Note: the PDK is modified. The flow below ran on ASAP7 with modified .lib files, in which the cells' delays, pin capacitances and power were randomly rescaled. The results are therefore not those of the original ASAP7. The other PDK files (.lef, .gds, wire RC) are unchanged.

--- config.mk ---
export PLATFORM = asap7
export DESIGN_NAME = bep_frame_controller
export DESIGN_NICKNAME = d
export VERILOG_FILES = /design/src/rtl/bep_frame_controller.sv
export SDC_FILE = /design/constraint.sdc
export NUM_CORES = 1
export LEC_CHECK = 0
export BC_NLDM_LIB_FILES = /design/modified/asap7sc7p5t_AO_RVT_FF_nldm_211120.lib /design/modified/asap7sc7p5t_INVBUF_RVT_FF_nldm_220122.lib /design/modified/asap7sc7p5t_OA_RVT_FF_nldm_211120.lib /design/modified/asap7sc7p5t_SIMPLE_RVT_FF_nldm_211120.lib /design/modified/asap7sc7p5t_SEQ_RVT_FF_nldm_220123.lib
export BUFFER_PORTS_ARGS = -buffer_cell BUFx4_ASAP7_75t_R
export CORE_MARGIN = 1.2
export CORE_UTILIZATION = 53
export CORNER = BC
export DETAILED_ROUTE_END_ITERATION = 8
export PLACE_DENSITY = 0.83
export SLEW_MARGIN = 5
export SYNTH_ARGS = -nofsm -noshare
export SYNTH_HDL_FRONTEND = slang
export SYNTH_SLANG_ARGS = --single-unit
--- constraint.sdc ---
# times in ps, capacitances in fF
create_clock -name clk -period 520 [get_ports clk]
set_clock_uncertainty 10 [all_clocks]
set_input_delay 104 -clock clk [delete_from_list [all_inputs] [get_ports clk]]
set_output_delay 104 -clock clk [all_outputs]
set_load 2 [all_outputs]
--- src/rtl/bep_frame_controller.sv ---
// Sequencer for the serial BEP frame decoder: captures completed frames, re-arms the decoder
// and keeps saturating statistics. Optional serial-idle timeout is enabled by `BEP_TIMEOUT_EN.
module bep_frame_controller #(
    parameter int SYNC_STAGES    = 2,
    parameter int REARM_CYCLES   = 4,
    parameter int TIMEOUT_CYCLES = 4096,
    parameter int COUNT_WIDTH    = 8
) (
    input  logic                   clk,
    input  logic                   reset,
    input  logic                   serial_clock,
    input  logic                   dec_full,
    input  logic [95:0]            dec_frame,
    output logic                   dec_reset_n,
    output logic                   frame_valid,
    input  logic                   frame_ack,
    output logic [95:0]            frame_data,
    input  logic [3:0]             byte_sel,
    output logic [7:0]             byte_out,
    output logic [COUNT_WIDTH-1:0] frame_count,
    output logic [COUNT_WIDTH-1:0] overrun_count,
    output logic [COUNT_WIDTH-1:0] timeout_count,
    output logic [1:0]             ctrl_state
);

    typedef enum logic [1:0] {
        REARM   = 2'd0,
        SETTLE  = 2'd1,
        ARMED   = 2'd2,
        CAPTURE = 2'd3
    } state_t;

    localparam int RW = $clog2(REARM_CYCLES + 1);

    state_t                   state, next_state;
    logic [RW-1:0]            rearm_cnt;
    logic [SYNC_STAGES-1:0]   full_sync;
    logic                     full_s;
    logic                     timeout_hit;

    always_ff @(posedge clk or posedge reset) begin
        if (reset) full_sync <= '0;
        else       full_sync <= {full_sync[SYNC_STAGES-2:0], dec_full};
    end

    assign full_s = full_sync[SYNC_STAGES-1];

`ifdef BEP_TIMEOUT_EN
    localparam int TW = $clog2(TIMEOUT_CYCLES + 1);

    logic [SYNC_STAGES-1:0]   sclk_sync;
    logic                     sclk_s, sclk_prev, serial_edge, seen_edge;
    logic [TW-1:0]            idle_cnt;
    logic [COUNT_WIDTH-1:0]   timeout_q;

    assign sclk_s      = sclk_sync[SYNC_STAGES-1];
    assign serial_edge = sclk_s & ~sclk_prev;
    // A frame completing in the same cycle outranks the timeout.
    assign timeout_hit = (state == ARMED) && !full_s && seen_edge && !serial_edge &&
                         (idle_cnt == TW'(TIMEOUT_CYCLES - 1));

    always_ff @(posedge clk or posedge reset) begin
        if (reset) begin
            sclk_sync <= '0;
            sclk_prev <= 1'b0;
            seen_edge <= 1'b0;
            idle_cnt  <= '0;
            timeout_q <= '0;
        end else begin
            sclk_sync <= {sclk_sync[SYNC_STAGES-2:0], serial_clock};
            sclk_prev <= sclk_s;
            if (state == SETTLE && next_state == ARMED) begin
                seen_edge <= 1'b0;
                idle_cnt  <= '0;
            end else if (state == ARMED) begin
                if (serial_edge) begin
                    seen_edge <= 1'b1;
                    idle_cnt  <= '0;
                end else if (seen_edge) begin
                    idle_cnt <= timeout_hit ? '0 : idle_cnt + 1'b1;
                end
            end
            if (timeout_hit && timeout_q != '1)
                timeout_q <= timeout_q + 1'b1;
        end
    end

    assign timeout_count = timeout_q;
`else
    assign timeout_hit   = 1'b0;
    assign timeout_count = '0;
`endif

    always_comb begin
        next_state = state;
        case (state)
            REARM:   if (rearm_cnt <= RW'(1)) next_state = SETTLE;
            SETTLE:  if (!full_s) next_state = ARMED;
            ARMED: begin
                if (full_s)           next_state = CAPTURE;
                else if (timeout_hit) next_state = REARM;
            end
            CAPTURE: next_state = REARM;
            default: next_state = REARM;
        endcase
    end

    // dec_reset_n is registered so the decoder's async reset never sees decode glitches.
    always_ff @(posedge clk or posedge reset) begin
        if (reset) begin
            state       <= REARM;
            rearm_cnt   <= RW'(REARM_CYCLES);
            dec_reset_n <= 1'b0;
        end else begin
            state       <= next_state;
            dec_reset_n <= (next_state != REARM);
            if (next_state == REARM && state != REARM)
                rearm_cnt <= RW'(REARM_CYCLES);
            else if (state == REARM && rearm_cnt != '0)
                rearm_cnt <= rearm_cnt - 1'b1;
        end
    end

    always_ff @(posedge clk or posedge reset) begin
        if (reset) begin
            frame_data    <= '0;
            frame_valid   <= 1'b0;
            frame_count   <= '0;
            overrun_count <= '0;
        end else if (state == CAPTURE) begin
            frame_data  <= dec_frame;
            frame_valid <= 1'b1;
            if (frame_count != '1)
                frame_count <= frame_count + 1'b1;
            if (frame_valid && !frame_ack && overrun_count != '1)
                overrun_count <= overrun_count + 1'b1;
        end else if (frame_valid && frame_ack) begin
            frame_valid <= 1'b0;
        end
    end

    always_comb begin
        byte_out = '0;
        for (int unsigned i = 0; i < 12; i++) begin
            if (byte_sel == 4'(i))
                byte_out = frame_data[95 - 8*i -: 8];
        end
    end

    assign ctrl_state = state;

endmodule

--- asap7_excerpts/config.mk ---
# Excerpt of asap7/config.mk
# The design's config.mk overrides what is set with ?=.
export DONT_USE_CELLS          = *x1p*_ASAP7* *xp*_ASAP7*
export DONT_USE_CELLS          += SDF* ICG*
export IO_PLACER_H             ?= M4
export IO_PLACER_V             ?= M5
export MIN_ROUTING_LAYER       ?= M2
export MIN_CLK_ROUTING_LAYER   ?= M4
export MAX_ROUTING_LAYER       ?= M7
--- asap7_excerpts/tech.lef ---
# Excerpt of asap7/lef/asap7_tech_1x_201209.lef
LAYER M1
  TYPE ROUTING ;
  DIRECTION VERTICAL ;
  PITCH 0.036 ;
  WIDTH 0.018 ;
END M1
LAYER M2
  TYPE ROUTING ;
  DIRECTION HORIZONTAL ;
  WIDTH 0.018 ;
  PITCH 0.045 0.036 ;
END M2
LAYER M3
  TYPE ROUTING ;
  DIRECTION VERTICAL ;
  PITCH 0.036 ;
  WIDTH 0.018 ;
END M3
LAYER M4
  TYPE ROUTING ;
  DIRECTION HORIZONTAL ;
  PITCH 0.048 ;
  WIDTH 0.024 ;
END M4
LAYER M5
  TYPE ROUTING ;
  DIRECTION VERTICAL ;
  PITCH 0.048 ;
  WIDTH 0.024 ;
END M5
LAYER M6
  TYPE ROUTING ;
  DIRECTION HORIZONTAL ;
  PITCH 0.064 ;
  WIDTH 0.032 ;
END M6
LAYER M7
  TYPE ROUTING ;
  DIRECTION VERTICAL ;
  PITCH 0.064 ;
  WIDTH 0.032 ;
  TYPE ROUTING ;
  DIRECTION VERTICAL ;
END M7
# Excerpt of asap7/lef/asap7sc7p5t_28_R_1x_220121a.lef
SITE asap7sc7p5t
  CLASS CORE ;
  SIZE 0.054 BY 0.270 ;
END asap7sc7p5t
--- asap7_excerpts/setRC.tcl ---
# Excerpt of asap7/setRC.tcl
# Resistance in kohm and capacitance in fF, per um of wire. Final timing uses extracted values instead.
set_layer_rc -layer M2 -resistance 4.62311E-02 -capacitance 1.84542E-01
set_layer_rc -layer M3 -resistance 3.63251E-02 -capacitance 1.53955E-01
set_layer_rc -layer M4 -resistance 2.03083E-02 -capacitance 1.89434E-01
set_layer_rc -layer M5 -resistance 1.93005E-02 -capacitance 1.71593E-01
set_layer_rc -layer M6 -resistance 1.18619E-02 -capacitance 1.76146E-01
set_layer_rc -layer M7 -resistance 1.25311E-02 -capacitance 1.47030E-01
set_wire_rc -signal -resistance 3.23151E-02 -capacitance 1.73323E-01
set_wire_rc -clock -resistance 5.13971E-02 -capacitance 1.44549E-01
--- asap7_excerpts/modified/cells.lib ---
/* modified .lib (not the original values) */
/* An excerpt, not the whole library; the values are the modified ones that the flow read. Cells:
   for some kinds of gate, the type with the most total area after synthesis of run 1. Some cells of
   the worst setup path after synthesis of run 1 are included. Delay tables are given for some arcs
   of that path, cut to the rows and columns near its slews and loads. Of an arc's conditions, only
   those that set its delay on the path are kept. The other tables are samples, cut to their first
   index points. All files have the units and conditions of the first. Other cells, attributes and
   tables are omitted. */
/* /design/modified/asap7sc7p5t_AO_RVT_FF_nldm_211120.lib (modified) */
library (asap7sc7p5t_AO_RVT_FF_nldm_211120) {
  delay_model : table_lookup;
  capacitive_load_unit (1,ff);
  leakage_power_unit : "1pW";
  time_unit : "1ps";
  voltage_unit : "1V";
  nom_voltage : 0.77;
  lu_table_template (delay_template_7x7_x1) {
    variable_1 : input_net_transition;
    variable_2 : total_output_net_capacitance;
  }
  cell (AO21x1_ASAP7_75t_R) {
    area : 0.08748;
    leakage_power () {
      value : 83.6554;
    }
    pin (Y) {
      direction : output;
      function : "(A1 * A2) + (B)";
      max_capacitance : 46.08;
      timing () {
        related_pin : "A1";
        timing_sense : positive_unate;
        timing_type : combinational;
        cell_rise (delay_template_7x7_x1) {
          index_1 ("5, 10");
          index_2 ("0.72, 1.44, 2.88");
          values ( \
            "10.4597, 12.3893, 15.8454", \
            "11.2044, 13.1372, 16.5888" \
          );
        }
      }
    }
    pin (A1) {
      direction : input;
      capacitance : 0.868011;
    }
    pin (A2) {
      direction : input;
      capacitance : 0.887842;
    }
    pin (B) {
      direction : input;
      capacitance : 0.888248;
    }
  }
}
/* /design/modified/asap7sc7p5t_INVBUF_RVT_FF_nldm_220122.lib (modified) */
library (asap7sc7p5t_INVBUF_RVT_FF_nldm_211120) {
  lu_table_template (delay_template_7x7_x1) {
    variable_1 : input_net_transition;
    variable_2 : total_output_net_capacitance;
  }
  cell (BUFx2_ASAP7_75t_R) {
    area : 0.0729;
    leakage_power () {
      value : 60.885;
    }
    pin (Y) {
      direction : output;
      function : "A";
      max_capacitance : 92.16;
    }
    pin (A) {
      direction : input;
      capacitance : 0.669369;
    }
  }
  cell (BUFx3_ASAP7_75t_R) {
    area : 0.08748;
    pin (Y) {
      direction : output;
      function : "A";
      max_capacitance : 92.16;
      timing () {
        related_pin : "A";
        timing_sense : positive_unate;
        timing_type : combinational;
        cell_fall (delay_template_7x7_x1) {
          index_1 ("5, 10, 20");
          index_2 ("5.76, 11.52, 23.04");
          values ( \
            "20.1326, 25.9858, 37.0587", \
            "22.0947, 27.9502, 39.0399", \
            "25.8591, 31.7302, 42.811" \
          );
        }
      }
    }
    pin (A) {
      direction : input;
      capacitance : 0.804475;
    }
  }
  cell (BUFx6f_ASAP7_75t_R) {
    area : 0.1458;
    pin (Y) {
      direction : output;
      function : "A";
      max_capacitance : 184.32;
      timing () {
        related_pin : "A";
        timing_sense : positive_unate;
        timing_type : combinational;
        cell_fall (delay_template_7x7_x1) {
          index_1 ("10, 20, 40");
          index_2 ("5.76, 11.52, 23.04");
          values ( \
            "18.2806, 21.6489, 27.5685", \
            "22.0633, 25.3699, 31.2862", \
            "27.5598, 31.0197, 37.0636" \
          );
        }
      }
    }
    pin (A) {
      direction : input;
      capacitance : 1.54647;
    }
  }
  cell (INVx1_ASAP7_75t_R) {
    area : 0.04374;
    leakage_power () {
      value : 40.1179;
    }
    pin (Y) {
      direction : output;
      function : "!A";
      max_capacitance : 46.08;
      timing () {
        related_pin : "A";
        timing_sense : negative_unate;
        timing_type : combinational;
        cell_rise (delay_template_7x7_x1) {
          index_1 ("5, 10, 20");
          index_2 ("0.72, 1.44");
          values ( \
            "4.73622, 6.5371", \
            "6.08402, 8.07062", \
            "7.99143, 10.6302" \
          );
        }
      }
    }
    pin (A) {
      direction : input;
      capacitance : 0.731576;
    }
  }
}
/* /design/modified/asap7sc7p5t_OA_RVT_FF_nldm_211120.lib (modified) */
library (asap7sc7p5t_OA_RVT_FF_nldm_211120) {
  lu_table_template (delay_template_7x7_x1) {
    variable_1 : input_net_transition;
    variable_2 : total_output_net_capacitance;
  }
  power_lut_template (power_template_7x7_x1) {
    variable_1 : input_transition_time;
    variable_2 : total_output_net_capacitance;
  }
  cell (OA21x2_ASAP7_75t_R) {
    area : 0.10206;
    leakage_power () {
      value : 106.554;
    }
    pin (Y) {
      direction : output;
      function : "(A1 * B) + (A2 * B)";
      max_capacitance : 92.16;
      timing () {
        related_pin : "B";
        timing_sense : positive_unate;
        timing_type : combinational;
        when : "(A1 * A2)";
        cell_fall (delay_template_7x7_x1) {
          index_1 ("5, 10, 20");
          index_2 ("1.44, 2.88");
          values ( \
            "10.0988, 11.7868", \
            "11.4495, 13.1166", \
            "13.9261, 15.6234" \
          );
        }
      }
      internal_power () {
        related_pin : "B";
        when : "(!A1 * A2)";
        rise_power (power_template_7x7_x1) {
          index_1 ("5, 10");
          index_2 ("1.44, 2.88, 5.76");
          values ( \
            "0.320595, 0.335431, 0.351964", \
            "0.311883, 0.325735, 0.343147" \
          );
        }
      }
    }
    pin (A1) {
      direction : input;
      capacitance : 0.711111;
    }
    pin (A2) {
      direction : input;
      capacitance : 0.745763;
    }
    pin (B) {
      direction : input;
      capacitance : 0.731769;
    }
  }
}
/* /design/modified/asap7sc7p5t_SIMPLE_RVT_FF_nldm_211120.lib (modified) */
library (asap7sc7p5t_SIMPLE_RVT_FF_nldm_250407) {
  lu_table_template (delay_template_7x7) {
    variable_1 : input_net_transition;
    variable_2 : total_output_net_capacitance;
  }
  power_lut_template (power_template_7x7) {
    variable_1 : input_transition_time;
    variable_2 : total_output_net_capacitance;
  }
  cell (AND2x2_ASAP7_75t_R) {
    area : 0.08748;
    cell_leakage_power : 67.6282;
    leakage_power () {
      value : 67.6282;
    }
    pin (Y) {
      direction : output;
      function : "(A * B)";
      max_capacitance : 92.16;
      timing () {
        related_pin : "A";
        timing_sense : positive_unate;
        timing_type : combinational;
        cell_rise (delay_template_7x7) {
          index_1 ("5, 10, 20");
          index_2 ("1.44, 2.88");
          values ( \
            "17.0054, 19.9172", \
            "18.1404, 21.0495", \
            "20.1661, 23.0906" \
          );
        }
      }
    }
    pin (A) {
      direction : input;
      capacitance : 0.803048;
    }
    pin (B) {
      direction : input;
      capacitance : 0.819356;
    }
  }
  cell (NAND2x1_ASAP7_75t_R) {
    area : 0.08748;
    cell_leakage_power : 48.9253;
    leakage_power () {
      value : 48.9253;
    }
    pin (Y) {
      direction : output;
      function : "(!A) + (!B)";
      max_capacitance : 46.08;
      timing () {
        related_pin : "A";
        timing_sense : negative_unate;
        timing_type : combinational;
        cell_rise (delay_template_7x7) {
          index_1 ("5, 10, 20");
          index_2 ("0.72, 1.44, 2.88");
          values ( \
            "7.98759, 10.0499, 14.0588", \
            "9.6758, 11.7504, 15.7866", \
            "12.6631, 15.1316, 19.3269" \
          );
        }
      }
    }
    pin (A) {
      direction : input;
      capacitance : 1.11135;
    }
    pin (B) {
      direction : input;
      capacitance : 1.11297;
    }
  }
  cell (NOR2x1_ASAP7_75t_R) {
    area : 0.08748;
    cell_leakage_power : 33.4872;
    leakage_power () {
      value : 33.4872;
    }
    pin (Y) {
      direction : output;
      function : "(!A * !B)";
      max_capacitance : 46.08;
      timing () {
        related_pin : "A";
        timing_sense : negative_unate;
        timing_type : combinational;
        cell_rise (delay_template_7x7) {
          index_1 ("5, 10");
          index_2 ("0.72, 1.44");
          values ( \
            "5.62883, 7.19599", \
            "6.63989, 8.25707" \
          );
        }
      }
    }
    pin (A) {
      direction : input;
      capacitance : 1.48164;
    }
    pin (B) {
      direction : input;
      capacitance : 1.5017;
    }
  }
  cell (OR2x2_ASAP7_75t_R) {
    area : 0.08748;
    pin (Y) {
      direction : output;
      function : "(A) + (B)";
      max_capacitance : 92.16;
      timing () {
        related_pin : "A";
        timing_sense : positive_unate;
        timing_type : combinational;
        cell_fall (delay_template_7x7) {
          index_1 ("10, 20");
          index_2 ("1.44, 2.88, 5.76, 11.52");
          values ( \
            "21.1893, 24.1108, 28.9908, 37.585", \
            "23.8488, 26.7715, 31.646, 40.2559" \
          );
        }
      }
    }
    pin (A) {
      direction : input;
      capacitance : 0.574119;
    }
    pin (B) {
      direction : input;
      capacitance : 0.572042;
    }
  }
  cell (OR3x1_ASAP7_75t_R) {
    area : 0.08748;
    cell_leakage_power : 52.4208;
    leakage_power () {
      value : 52.4208;
    }
    pin (Y) {
      direction : output;
      function : "(A) + (B) + (C)";
      max_capacitance : 46.08;
      timing () {
        related_pin : "C";
        timing_sense : positive_unate;
        timing_type : combinational;
        cell_fall (delay_template_7x7) {
          index_1 ("5, 10, 20");
          index_2 ("1.44, 2.88, 5.76");
          values ( \
            "26.5551, 31.6237, 40.4072", \
            "27.6063, 32.6736, 41.4635", \
            "29.6185, 34.6881, 43.4857" \
          );
        }
      }
      internal_power () {
        related_pin : "C";
        rise_power (power_template_7x7) {
          index_1 ("5, 10, 20");
          index_2 ("0.72, 1.44");
          values ( \
            "0.474639, 0.490171", \
            "0.462823, 0.475174", \
            "0.451739, 0.462783" \
          );
        }
      }
    }
    pin (A) {
      direction : input;
      capacitance : 0.653695;
    }
    pin (B) {
      direction : input;
      capacitance : 0.613187;
    }
    pin (C) {
      direction : input;
      capacitance : 0.646268;
    }
  }
  cell (TIEHIx1_ASAP7_75t_R) {
    area : 0.04374;
    cell_leakage_power : 0.830252;
    leakage_power () {
      value : 0.830252;
    }
    pin (H) {
      direction : output;
      function : "1";
    }
  }
  cell (XNOR2x2_ASAP7_75t_R) {
    area : 0.16038;
    cell_leakage_power : 112.686;
    leakage_power () {
      value : 112.686;
    }
    pin (Y) {
      direction : output;
      function : "(A * B) + (!A * !B)";
      max_capacitance : 92.16;
      timing () {
        related_pin : "A";
        timing_sense : non_unate;
        timing_type : combinational;
        cell_rise (delay_template_7x7) {
          index_1 ("5, 10, 20");
          index_2 ("1.44, 2.88");
          values ( \
            "19.0765, 21.1625", \
            "20.1394, 22.2304", \
            "21.9999, 24.0882" \
          );
        }
      }
    }
    pin (A) {
      direction : input;
      capacitance : 1.60172;
    }
    pin (B) {
      direction : input;
      capacitance : 1.50122;
    }
  }
}
/* /design/modified/asap7sc7p5t_SEQ_RVT_FF_nldm_220123.lib (modified) */
library (asap7sc7p5t_SEQ_RVT_FF_nldm_220123) {
  lu_table_template (delay_template_7x7) {
    variable_1 : input_net_transition;
    variable_2 : total_output_net_capacitance;
  }
  power_lut_template (passive_power_template_7x1) {
    variable_1 : input_transition_time;
  }
  cell (DFFASRHQNx1_ASAP7_75t_R) {
    area : 0.37908;
    leakage_power () {
      value : 226.898;
    }
    pin (QN) {
      direction : output;
      function : "IQN";
      max_capacitance : 46.08;
      timing () {
        related_pin : "CLK";
        timing_sense : non_unate;
        timing_type : rising_edge;
        cell_rise (delay_template_7x7) {
          index_1 ("5, 10");
          index_2 ("0.72, 1.44, 2.88");
          values ( \
            "54.677, 59.9042, 68.532", \
            "56.9193, 62.1615, 70.7934" \
          );
        }
      }
    }
    pin (CLK) {
      direction : input;
      capacitance : 0.623908;
      internal_power () {
        when : "(!D * !RESETN * !SETN * !QN)";
        rise_power (passive_power_template_7x1) {
          index_1 ("5, 10, 20");
          values ( \
            "0.377985, 0.372516, 0.367218" \
          );
        }
      }
    }
    pin (D) {
      direction : input;
      capacitance : 0.773052;
    }
    pin (RESETN) {
      direction : input;
      capacitance : 0.995607;
    }
    pin (SETN) {
      direction : input;
      capacitance : 1.44393;
    }
    ff (IQN,IQNN) {
      clear : "!SETN";
      clocked_on : "CLK";
      next_state : "!D";
      preset : "!RESETN";
    }
  }
}
The following results are with the modified .lib, not the original.
[Use of the excerpt's cells after synthesis of run 1]
Cells by type
  DFFASRHQNx1: number 121, area 45.869 µm²
  OA21x2: number 110, area 11.227 µm²
  OR3x1: number 121, area 10.585 µm²
  INVx1: number 127, area 5.555 µm²
  BUFx2: number 51, area 3.718 µm²
  AO21x1: number 25, area 2.187 µm²
  NAND2x1: number 15, area 1.312 µm²
  XNOR2x2: number 8, area 1.283 µm²
  NOR2x1: number 14, area 1.225 µm²
  AND2x2: number 10, area 0.875 µm²
  OR2x2: number 8, area 0.700 µm²
  BUFx6f: number 3, area 0.437 µm²
  BUFx3: number 3, area 0.262 µm²
  TIEHIx1: number 1, area 0.044 µm²
  types not in the excerpt (16): number 75, area 9.040 µm²
  total: number 692, area 94.318 µm²

[Worst setup path after synthesis of run 1, arc by arc]
OpenSTA, ideal clock, no wires.
Launch
  path kind: input-to-output
  arrival at the input port: 104.0 ps
Arc by arc
  BUFx3: pins A to Y, edges fall to fall, input transition 0.0 ps, fanout 10, load capacitance 7.51 fF, arc delay 20.0 ps
  OR2x2: pins A to Y, edges fall to fall, input transition 19.0 ps, fanout 4, load capacitance 4.35 fF, arc delay 29.0 ps
  OR3x1: pins C to Y, edges fall to fall, input transition 18.1 ps, fanout 3, load capacitance 2.99 fF, arc delay 34.6 ps
  BUFx6f: pins A to Y, edges fall to fall, input transition 23.7 ps, fanout 10, load capacitance 9.77 fF, arc delay 25.4 ps
  OA21x2: pins B to Y, edges fall to fall, input transition 14.8 ps, fanout 1, load capacitance 0.72 fF, arc delay 11.8 ps
  OA21x2: pins B to Y, edges fall to fall, input transition 5.7 ps, fanout 1, load capacitance 0.65 fF, arc delay 9.4 ps
  OR3x1: pins C to Y, edges fall to fall, input transition 5.1 ps, fanout 1, load capacitance 2.00 fF, arc delay 28.6 ps
At the end point
  data arrival time: 262.7 ps
  required time: 406.0 ps
  setup slack: 143.3 ps

The following results are with the modified .lib, not the original.
==> metrics.md, run 1 <==
| Metric | Value |
|---|---|
| Status | `complete, no violations` |
| Sw power | `0.000883 W` |
| Design area | `approximately 130 sq um` |
| Core Rows | `48` |
| Die height | `approximately 16 microns` |
| Syn Std Cell Area | `between 90 and 100 sq um` |
| Filler cells | `925` |
| Largest net degree at the start of global routing | `77` |
| Clock Power Share | `about 20%` |
| Area Overhead vs Synth | `37.0%` |
| Final Wtd Congestion | `around 0.60` |
| Post-synthesis cell type count | `30` |
| WP data arrival | `about 350 ps` |
| LEAKAGE | `roughly 62 nW` |
| RSZ-0062 raised after global routing | `false` |
| Post-CTS sizing | `0` |
| Clk buf depth | `2` |
| Synth area leader | `DFFASRHQNx1` |
| Relative slew slack | `51.2%` |
| Vias post-DR | `just under 8000` |
| Initial drt markers | `approximately 270` |
| M4 wire length | `around 360 microns` |
| Overall Global Routing Usage | `between 10% and 20%` |
| # Max-Cap Violations | `0` |
| Placeable Area | `between 150 and 200 sq um` |
| Number of buffers inserted by hold repair at cts | `0` |
| Share of layout cells above drive strength 1 | `40.9%` |
| Combinational share of power | `just under 50%` |
| Endpoints failing setup | `0` |
| CP Max Fanout | `28` |
| Slowest CP cell | `OR4x1` |
| Switching Share | `about a third` |
| Seq pwr share | `just over 30%` |
| Largest cells by area after synthesis | `DFFASRHQNx1 49%, OA21x2 12%, OR3x1 11%, INVx1 5.9%, BUFx2 3.9%` |
| Top_reg_cell synth | `DFFASRHQNx1` |
| Final core utilization | `75.1%` |
| Critical path buffers and inverters | `3` |
| TritonCTS clock tree | `built` |
| Cell Int Power | `approximately 0.0018 W` |
| Worst skew pair latency | `just over 80 ps` |
| VDD IR max | `between 5000 and 6000 uV` |
| Clk sinks | `approximately 120` |
| Number of global-route vias before repair | `slightly above 7000` |
| Average wire per standard cell | `about 2.2 microns` |
| Post-route ant nets | `0` |
| Initial Util | `between 50% and 60%` |
| Count of mapped cells out of synthesis | `692` |
| Path type of the worst min-delay path | `input port to register` |
| Peak Freq | `approximately 2200 MHz` |
| Sum Neg Setup Slack | `0 ps` |
| Post-synth top area share | `48.6%` |
| Hold slack | `between 10 and 15 ps` |
| Setup CP Type | `input port to output pin` |
| Grt ovf | `0` |
| Minimum clock period | `about 460 ps` |
| DR vias/cell | `around 7.0` |
| Ports | `237` |
| Critical Path RT | `406 ps` |
| Placed standard-cell area | `roughly 120 sq um` |
| CP startpoint kind | `input port` |
| CP Capture Type | `output pin` |
| DRT Pass-1 Iters | `4` |
| Fin. max-slew vios | `0` |
| Num CTS Buffers | `17` |
| Die X-Extent | `about 16 microns` |
| Ant diodes | `0` |
| Yosys reg bits | `121` |
| PortBufs | `227` |
| Final Net Count | `between 1000 and 1500` |
| Detailed-route DRC error count | `0` |
| Routed M2 length | `830 microns` |
| Ys Warns | `1` |
| Htree depth | `4` |
| Most used cell, CP | `BUFx4` |
| CP top delay family | `buffers and inverters` |
| Root Driver | `BUFx4` |
| Final period utilization | `88.6%` |
| Mapped Avg Cell Area | `around 0.14 sq um` |
| Slew @ Worst Pin | `~160 ps` |
| Register area share after synthesis | `slightly below 50%` |
| DR WL M3 | `between 1000 and 1500 microns` |
| Routed wire length | `2510 microns` |
| Dpl hpwl | `approximately 1900 microns` |
| Sequence of cells on the critical path | `BUFx4 -> INVx1 -> OR4x1 -> OR2x2 -> OA211x2 -> OAI21x1 -> BUFx4` |
| Pwr Density | `between 20000 and 25000 mW/mm^2` |
| FFs w/ async S/R, synth | `100%` |
| Final hold violation count | `0` |
| Die area | `248 sq um` |
| Slowest cell delay on critical path | `68 ps` |
| Post-CTS setup buffers | `0` |
| Clock transition at path regs | `roughly 16 ps` |
| First-pass GRT wire length | `about 3800 microns` |
-- placed cells by master, fill, tap and decap left out --
master,synthesis,final
BUFx24,0,6
OAI22x1,10,10
TIEHIx1,1,121
BUFx6f,3,1
AOI221x1,2,2
OR2x6,1,1
AND2x2,10,10
INVx3,0,5
AND3x1,7,7
AO32x1,4,4
OA22x2,6,6
NAND2x1,15,15
CKINVDCx5p33,0,1
BUFx3,3,7
AO221x1,3,3
OA211x2,7,7
TIELOx1,1,8
BUFx4f,0,1
AO21x1,25,25
OR3x1,121,121
OAI21x1,9,9
BUFx2,51,1
AND4x1,5,5
OR3x2,1,1
DFFASRHQNx1,121,121
XNOR2x2,8,8
NOR2x2,0,1
OA33x2,1,1
BUFx10,0,16
NOR2x1,14,13
OA21x2,110,110
AOI22x1,1,1
INVx4,0,2
OR4x1,13,13
BUFx4,0,228
INVx1,127,126
OR2x2,8,8
AOI21x1,4,4
-- power groups by stage --
stage	Combinational [W]	Clock (W)	Sequential (W)
3_5_place_dp	0.00131	0	0.000828
3_3_place_gp	0.00131	0	0.000828
4_1_cts	0.00132	0.000527	0.000819
2_1_floorplan	0.000937	0	0.000800
5_1_grt	0.00136	0.000539	0.000829
6_report	0.00132	0.000526	0.000820
-- state kept, by name, indices dropped and copies added (netlist names) --
signal,count
frame_data,96
frame_count,8
overrun_count,8
rearm_cnt,3
ctrl_state,2
full_sync,2
dec_reset_n,1
frame_valid,1
-- final timing paths --
path,from,endpoint,slack (ps),depth (start not counted)
worst max-delay path,byte_sel[0],byte_out[1],59,7
worst min-delay path,dec_full,full_sync[0]$_DFF_PP0_,13,1
worst max register to register,ctrl_state[1]$_DFF_PP0_,frame_data[38]$_DFFE_PP0P_,188,3
worst min register to register,full_sync[0]$_DFF_PP0_,full_sync[1]$_DFF_PP0_,36,1
max in group asynchronous,reset,frame_data[52]$_DFFE_PP0P_,381,3
min in group asynchronous,reset,frame_data[94]$_DFFE_PP0P_,22,2
-- logic make-up after synthesis --
family / count (synthesis) / share of synthesized area (%)
xor+xnor: 8 / 1.36
compound gates: 182 / 20.9
buf+inv: 184 / 10.6
simple gates: 195 / 18.5
flops: 121 / 48.6
other cells: 2 / 0.0928
-- per-stage QoR --
| stage | cells | power [W] | worst slack (ps) |
|---|---|---|---|
| after floorplan | 819 | 0.00174 | 15.1 |
| after CTS | 1124 | 0.00267 | 60.9 |
| after global routing | 1125 | 0.00273 | 52.9 |
| final | 1125 | 0.00267 | 59.2 |
| after detailed placement | 1093 | 0.00214 | 61.1 |
| after global placement | 1093 | 0.00214 | 60.6 |
-- synth_stat cells, types with 4 or more instances --
cell and n:
AND2x2 10, AND3x1 7, AND4x1 5, AO21x1 25, AO32x1 4, AOI21x1 4, BUFx2 51, DFFASRHQNx1 121
INVx1 127, NAND2x1 15, NOR2x1 14, OA211x2 7, OA21x2 110, OA22x2 6, OAI21x1 9, OAI22x1 10
OR2x2 8, OR3x1 121, OR4x1 13, XNOR2x2 8
-- layer usage --
layer	part of all wire, %	global-route usage, %
M3	45	22.6
M4	14	5.95
M5	7.0	5.41
M7	0	0
M6	0	0
M2	33	26.7
-- area by class of cell --
cell class | instances | area, sq um | area share (%)
sequential | 121 | 45.9 | 35.5
timing repair buffer | 236 | 24.4 | 18.9
clock buffer | 24 | 5.74 | 4.44
tap | 96 | 2.80 | 2.17
multi-input combinational | 385 | 38.4 | 29.7
inverter | 127 | 5.58 | 4.32
tie | 129 | 5.64 | 4.37
clock inverter | 7 | 0.787 | 0.609
Power figures use the tool's default switching activity.
==> inputs of run 2 (changes only) <==
--- a/config.mk
+++ b/config.mk
@@ -12,6 +12,7 @@
 export CORNER = BC
 export DETAILED_ROUTE_END_ITERATION = 8
 export PLACE_DENSITY = 0.83
+export RECOVER_POWER = 25
 export SLEW_MARGIN = 5
 export SYNTH_ARGS = -nofsm -noshare
 export SYNTH_HDL_FRONTEND = slang
The following results are with the modified .lib, not the original.
==> run 2 against run 1 <==
Non-clock buffer count is the same; critical path depth did not move; sequential power hardly changed; power shrank 0.10%; global-route usage unchanged; via count shrank 0.44%; utilization fell by 0.25 points.
==> metrics.md, run 2 (synthesized netlist as in run 1, its figures left out) <==
| Metric | Value |
|---|---|
| Status | `complete, no violations` |
| Die height | `15.7 microns (unchanged)` |
| Final hold violation count | `0 (unchanged)` |
| Largest registers | `frame_data: 96 flops, frame_count: 8 flops, overrun_count: 8 flops` |
| DRT Pass-1 Iters | `4 (unchanged)` |
| Setup CP Type | `input port to output pin` |
| CP Max Fanout | `28 (unchanged)` |
| Post-CTS setup buffers | `0 (unchanged)` |
| Clock transition at path regs | `17 ps (about the same)` |
| LEAKAGE | `61.8 nW (-0.58%)` |
| Final Power | `0.00266 W (-0.10%)` |
| Final Wtd Congestion | `0.602 (unchanged)` |
| WP data arrival | `347 ps (about the same)` |
| Sequence of cells on the critical path | `BUFx4 -> INVx1 -> OR4x1 -> OR2x2 -> OA211x2 -> OAI21x1 -> BUFx4` |
| TritonCTS clock tree | `built` |
| Vias post-DR | `7841 (-0.44%)` |
| Htree depth | `4 (unchanged)` |
| Ant diodes | `0 (unchanged)` |
| Critical Path RT | `406 ps (about the same)` |
| Grt ovf | `0 (unchanged)` |
| Overall Global Routing Usage | `12.2% (unchanged)` |
| CP Capture Type | `output pin` |
| Largest net degree at the start of global routing | `77 (unchanged)` |
| Slowest CP cell | `OR4x1` |
| Core Rows | `48 (unchanged)` |
| Minimum clock period | `461 ps (-0.0353 ps)` |
| Average wire per standard cell | `2.23 microns (-0.20%)` |
| Final period utilization | `88.6% (about the same)` |
| Final Non-Filler Cells | `1125 (unchanged)` |
| Slew @ Worst Pin | `232 ps (+76.2 ps)` |
| Critical path buffers and inverters | `3 (unchanged)` |
| Share of layout cells above drive strength 1 | `40.8% (-0.097 points)` |
| Max FFs per register | `96 (unchanged)` |
| Top reg by flops | `frame_data` |
| Path type of the worst min-delay path | `input port to register` |
| Pwr Density | `20700 mW/mm^2 (+0.22%)` |
| CP top delay family | `buffers and inverters` |
| Peak Freq | `2170 MHz (about the same)` |
| Most used cell, CP | `BUFx4` |
| Sum Neg Setup Slack | `0 ps (unchanged)` |
| Worst skew pair latency | `82 ps (about the same)` |
| PortBufs | `227 (unchanged)` |
| Post-route ant nets | `0 (unchanged)` |
| Die X-Extent | `15.7 microns (unchanged)` |
| Detailed-route DRC error count | `0 (unchanged)` |
| Post-CTS sizing | `0 (unchanged)` |
| Relative slew slack | `27.4% (-24 points)` |
| RSZ-0062 raised after global routing | `false` |
| Commonest non-fill, non-tap cell in the layout | `BUFx4` |
| Num CTS Buffers | `17 (unchanged)` |
| Dpl hpwl | `1870 microns (unchanged)` |
| Slowest cell delay on critical path | `68 ps (about the same)` |
| First-pass GRT wire length | `3780 microns (unchanged)` |
| Final Net Count | `1122 (unchanged)` |
| Placed instance count | `1093 (unchanged)` |
| Area Overhead vs Synth | `36.6%` |
| Initial drt markers | `274 (unchanged)` |
| Root Driver | `BUFx4` |
| CP startpoint kind | `input port` |
| Initial Util | `54.8% (unchanged)` |
| Clk sinks | `121 (unchanged)` |
| Fin. max-slew vios | `0 (unchanged)` |
| Most frequent cells in the layout | `228 x BUFx4, 127 x INVx1, 121 x OR3x1, 121 x DFFASRHQNx1, 121 x TIEHIx1` |
| Number of global-route vias before repair | `7150 (unchanged)` |
| Placed standard-cell area | `122 sq um (unchanged)` |
| DR vias/cell | `6.97 (-0.44%)` |
| Die area | `248 sq um (unchanged)` |
| Placeable Area | `172 sq um (unchanged)` |
| Ports | `237 (unchanged)` |
| Number of buffers inserted by hold repair at cts | `0 (unchanged)` |
| # Max-Cap Violations | `0 (unchanged)` |
| Design area | `129 sq um (-0.33%)` |
| Endpoints failing setup | `0 (unchanged)` |
| VDD IR max | `5170 uV (-0.12%)` |
| Hold slack | `12.1 ps (-0.555 ps)` |
| Routed wire length | `2510 microns (-0.20%)` |
| Clk buf depth | `2 (unchanged)` |
-- run 2: cell type report --
class,count,area [sq um]
fillers,928,43.3
repair buffers,236,24.0
clock buffers,24,5.74
well taps,96,2.80
clock inverters,7,0.787
inverters,127,5.55
flip-flops and latches,121,45.9
multi-input cells,385,38.4
tie cells,129,5.64
-- run 2: final timing paths --
path                                    startpoint                         end  slack, ps  cells after the start
setup / recovery                       byte_sel[0]                 byte_out[1]         59                      7
hold / removal                            dec_full      full_sync[0]$_DFF_PP0_         12                      1
setup reg to reg           ctrl_state[1]$_DFF_PP0_  frame_data[38]$_DFFE_PP0P_        188                      3
hold reg to reg             full_sync[0]$_DFF_PP0_      full_sync[1]$_DFF_PP0_         36                      1
max in group asynchronous                    reset  frame_data[44]$_DFFE_PP0P_        264                      3
min in group asynchronous                    reset  frame_data[94]$_DFFE_PP0P_         55                      2
-- run 2: power by group --
part | switching (W) | total, W | internal, W
clock | 0.000183 | 0.000525 | 0.000342
sequential | 0.000141 | 0.000821 | 0.000681
combinational | 0.000557 | 0.00132 | 0.000761
-- run 2: metal layers --
layer	GRT usage, %	part of all wire [%]	wire length [microns]	vias up
M1	-	-	-	2813
M2	26.7	32	809	4145
M6	0	0	0	0
M7	0	0	0	-
M4	5.95	15	379	156
M3	22.6	46	1140	727
M5	5.41	6.9	174	0
-- run 2: metrics by stage --
step | setup slack (ps) | utilization (%)
after floorplan | 15.1 | -
after global placement | 60.6 | 71.0
after detailed placement | 61.1 | 71.0
after CTS | 60.9 | 74.8
after global routing | 52.9 | 74.8
final | 59.2 | 74.8
==> inputs of run 3 (changes only) <==
==> constraint.sdc (replaced) <==
# times in ps, capacitances in fF
create_clock -name clk -period 520 [get_ports clk]
set_clock_uncertainty 10 [all_clocks]
set_input_delay 0 -clock clk [delete_from_list [all_inputs] [get_ports clk]]
set_output_delay 0 -clock clk [all_outputs]
set_load 2 [all_outputs]
The following results are with the modified .lib, not the original.
==> run 3 against run 2 <==
Non-clock buffer count is 445 higher; power is 16% higher; die area stayed put; sequential cell count stayed put; sequential power is 0.6% higher; clock power is 5.1% higher; critical path depth is 3 lower; wire length is 58% higher; first-iteration DRC count is 42% higher; critical path type is now register to register; largest power group unchanged.
==> metrics.md, run 3 (synthesized netlist as in run 1, its figures left out) <==
| Metric | Value |
|---|---|
| Status | `complete, no violations` |
| Final Power | `0.00308 W (+16%)` |
| Reg2Reg Setup Slack | `176 ps (-12 ps)` |
| Most frequent cells in the layout | `451 x BUFx2, 228 x BUFx4, 126 x INVx1` |
| Htree depth | `4 (unchanged)` |
| Top reg by flops | `frame_data` |
| Final period utilization | `66.1% (-23 points)` |
| Critical Path RT | `569 ps (+163 ps)` |
| Filler cells | `425 (-54%)` |
| Clk sinks | `121 (unchanged)` |
| Slowest CP cell | `DFFASRHQNx1` |
| R2R Path End | `frame_data[2]$_DFFE_PP0P_` |
| Post-route ant nets | `0 (unchanged)` |
| Endpoints failing setup | `0 (unchanged)` |
| TritonCTS clock tree | `built` |
| Relative slew slack | `24.0% (-3.4 points)` |
| Peak Freq | `2910 MHz (+34%)` |
| Routed M2 length | `1010 microns (+25%)` |
| DRT Pass-1 Iters | `4 (unchanged)` |
| Initial Util | `54.8% (unchanged)` |
| Worst skew pair latency | `84 ps (about the same)` |
| CP startpoint kind | `register` |
| Largest registers | `frame_data: 96 flops, frame_count: 8 flops, overrun_count: 8 flops` |
| Vias post-DR | `11200 (+42%)` |
| Path type of the worst min-delay path | `input port to register` |
| Average wire per standard cell | `2.52 microns (+13%)` |
| Die X-Extent | `15.7 microns (unchanged)` |
| Design area | `162 sq um (+26%)` |
| R2R cell count | `4 (+1)` |
| Pwr Density | `19100 mW/mm^2 (-7.8%)` |
| Post-CTS sizing | `0 (unchanged)` |
| Sequence of cells on the critical path | `NOR2x2 -> BUFx3 -> OA21x2 -> BUFx2` |
| Clk buf depth | `2 (unchanged)` |
| CP Max Fanout | `60 (+110%)` |
| Clock transition at path regs | `17 ps (about the same)` |
| Setup crit end | `frame_data[2]$_DFFE_PP0P_` |
| Final hold violation count | `0 (unchanged)` |
| Final Net Count | `1567 (+40%)` |
| Placeable Area | `172 sq um (unchanged)` |
| Critical path buffers and inverters | `2 (-1)` |
| M4 wire length | `649 microns (+71%)` |
| Share of layout cells above drive strength 1 | `58.8% (+18 points)` |
| Minimum clock period | `344 ps (-117 ps)` |
| CP Capture Type | `register` |
| Area Overhead vs Synth | `71.4%` |
| Slowest cell delay on critical path | `83 ps (+15 ps)` |
| Fin. max-slew vios | `0 (unchanged)` |
| PortBufs | `227 (unchanged)` |
| Ant diodes | `0 (unchanged)` |
| Slew @ Worst Pin | `243 ps (+10.8 ps)` |
| Grt ovf | `0 (unchanged)` |
| LEAKAGE | `79.2 nW (+28%)` |
| Initial drt markers | `389 (+42%)` |
| WP data arrival | `393 ps (+46 ps)` |
| Core Rows | `48 (unchanged)` |
| Place WS | `185 ps (+123 ps)` |
| Number of global-route vias before repair | `8559 (+20%)` |
| Overall Global Routing Usage | `14.8% (+2.6 points)` |
| WP depth | `4 (-3)` |
| Dpl hpwl | `1850 microns (-0.86%)` |
| Num CTS Buffers | `17 (unchanged)` |
| Final core utilization | `93.9% (+19 points)` |
| Setup WS post-layout | `176 ps (+117 ps)` |
| DR vias/cell | `7.10 (+1.8%)` |
| CP top delay family | `buffers and inverters` |
| DR WL M3 | `2040 microns (+78%)` |
| Reg2reg start | `ctrl_state[0]$_DFF_PP0_` |
| Sum Neg Setup Slack | `0 ps (unchanged)` |
| Commonest non-fill, non-tap cell in the layout | `BUFx2` |
| VDD IR max | `5850 uV (+13%)` |
| Detailed-route DRC error count | `0 (unchanged)` |
| Largest net degree at the start of global routing | `108 (+40%)` |
| Max FFs per register | `96 (unchanged)` |
| Routed wire length | `3970 microns (+58%)` |
| First-pass GRT wire length | `4570 microns (+21%)` |
| Die height | `15.7 microns (unchanged)` |
| Root Driver | `BUFx4` |
| Die area | `248 sq um (unchanged)` |
| RSZ-0062 raised after global routing | `false` |
| Setup CP Type | `register to register` |
| Final Wtd Congestion | `0.600 (-0.38%)` |
| Placed standard-cell area | `122 sq um (+0.14%)` |
| Worst Setup SP | `ctrl_state[0]$_DFF_PP0_` |
| Ports | `237 (unchanged)` |
| # Max-Cap Violations | `0 (unchanged)` |
-- run 3: worst min path at each step --
stage               cells after the start          start                          to
floorplan                               0       dec_full      full_sync[0]$_DFF_PP0_
detailed placement                      1       dec_full      full_sync[0]$_DFF_PP0_
finish                                  7  dec_frame[50]  frame_data[50]$_DFFE_PP0P_
CTS                                     3       dec_full      full_sync[0]$_DFF_PP0_
global placement                        1       dec_full      full_sync[0]$_DFF_PP0_
global route                            7  dec_frame[16]  frame_data[16]$_DFFE_PP0P_
-- run 3: worst reg2reg max path, stage delays in order, from the launching register on --
cell and delay, ps:
DFFASRHQNx1 83, NOR2x2 70, BUFx3 96, OA21x2 44, BUFx2 17
-- run 3: area by class of cell --
class | count | area [sq um] | area share (%)
Timing Repair Buffer | 681 | 56.4 | 34.9
Sequential cell | 121 | 45.9 | 28.4
Multi-Input combinational cell | 385 | 38.4 | 23.8
Clock buffer | 24 | 5.74 | 3.55
Tie cell | 129 | 5.64 | 3.49
Inverter | 127 | 5.58 | 3.45
Tap cell | 96 | 2.80 | 1.73
Clock inverter | 8 | 1.20 | 0.740
-- run 3: timing repair --
| item | CTS | global route |
|---|---|---|
| endpoints found under the hold margin | 195 | 71 |
| setup buffers | 0 | 0 |
| hold buffers | 227 | 221 |
-- run 3: where the power goes --
| group | internal [W] | switching (W) | total [W] |
|---|---|---|---|
| combinational | 0.000994 | 0.000712 | 0.00171 |
| sequential | 0.000680 | 0.000145 | 0.000826 |
| clock | 0.000348 | 0.000203 | 0.000552 |
-- run 3: per-stage QoR --
step | hold WS (ps) | std cells
final | 0.436 | 1571
after floorplan | -24.8 | 819
after global routing | 0.902 | 1571
after detailed placement | -4.27 | 1091
after global placement | -4.23 | 1090
after CTS | -64.8 | 1350
-- run 3: routing by layer --
layer / GRT usage (%) / up-vias / part of all wire, %
M1: - / 3704 / -
M2: 30.5 / 5715 / 25
M7: 0 / - / 0
M4: 5.84 / 252 / 16
M3: 30.7 / 1479 / 51
M5: 5.68 / 0 / 6.8
M6: 0 / 0 / 0
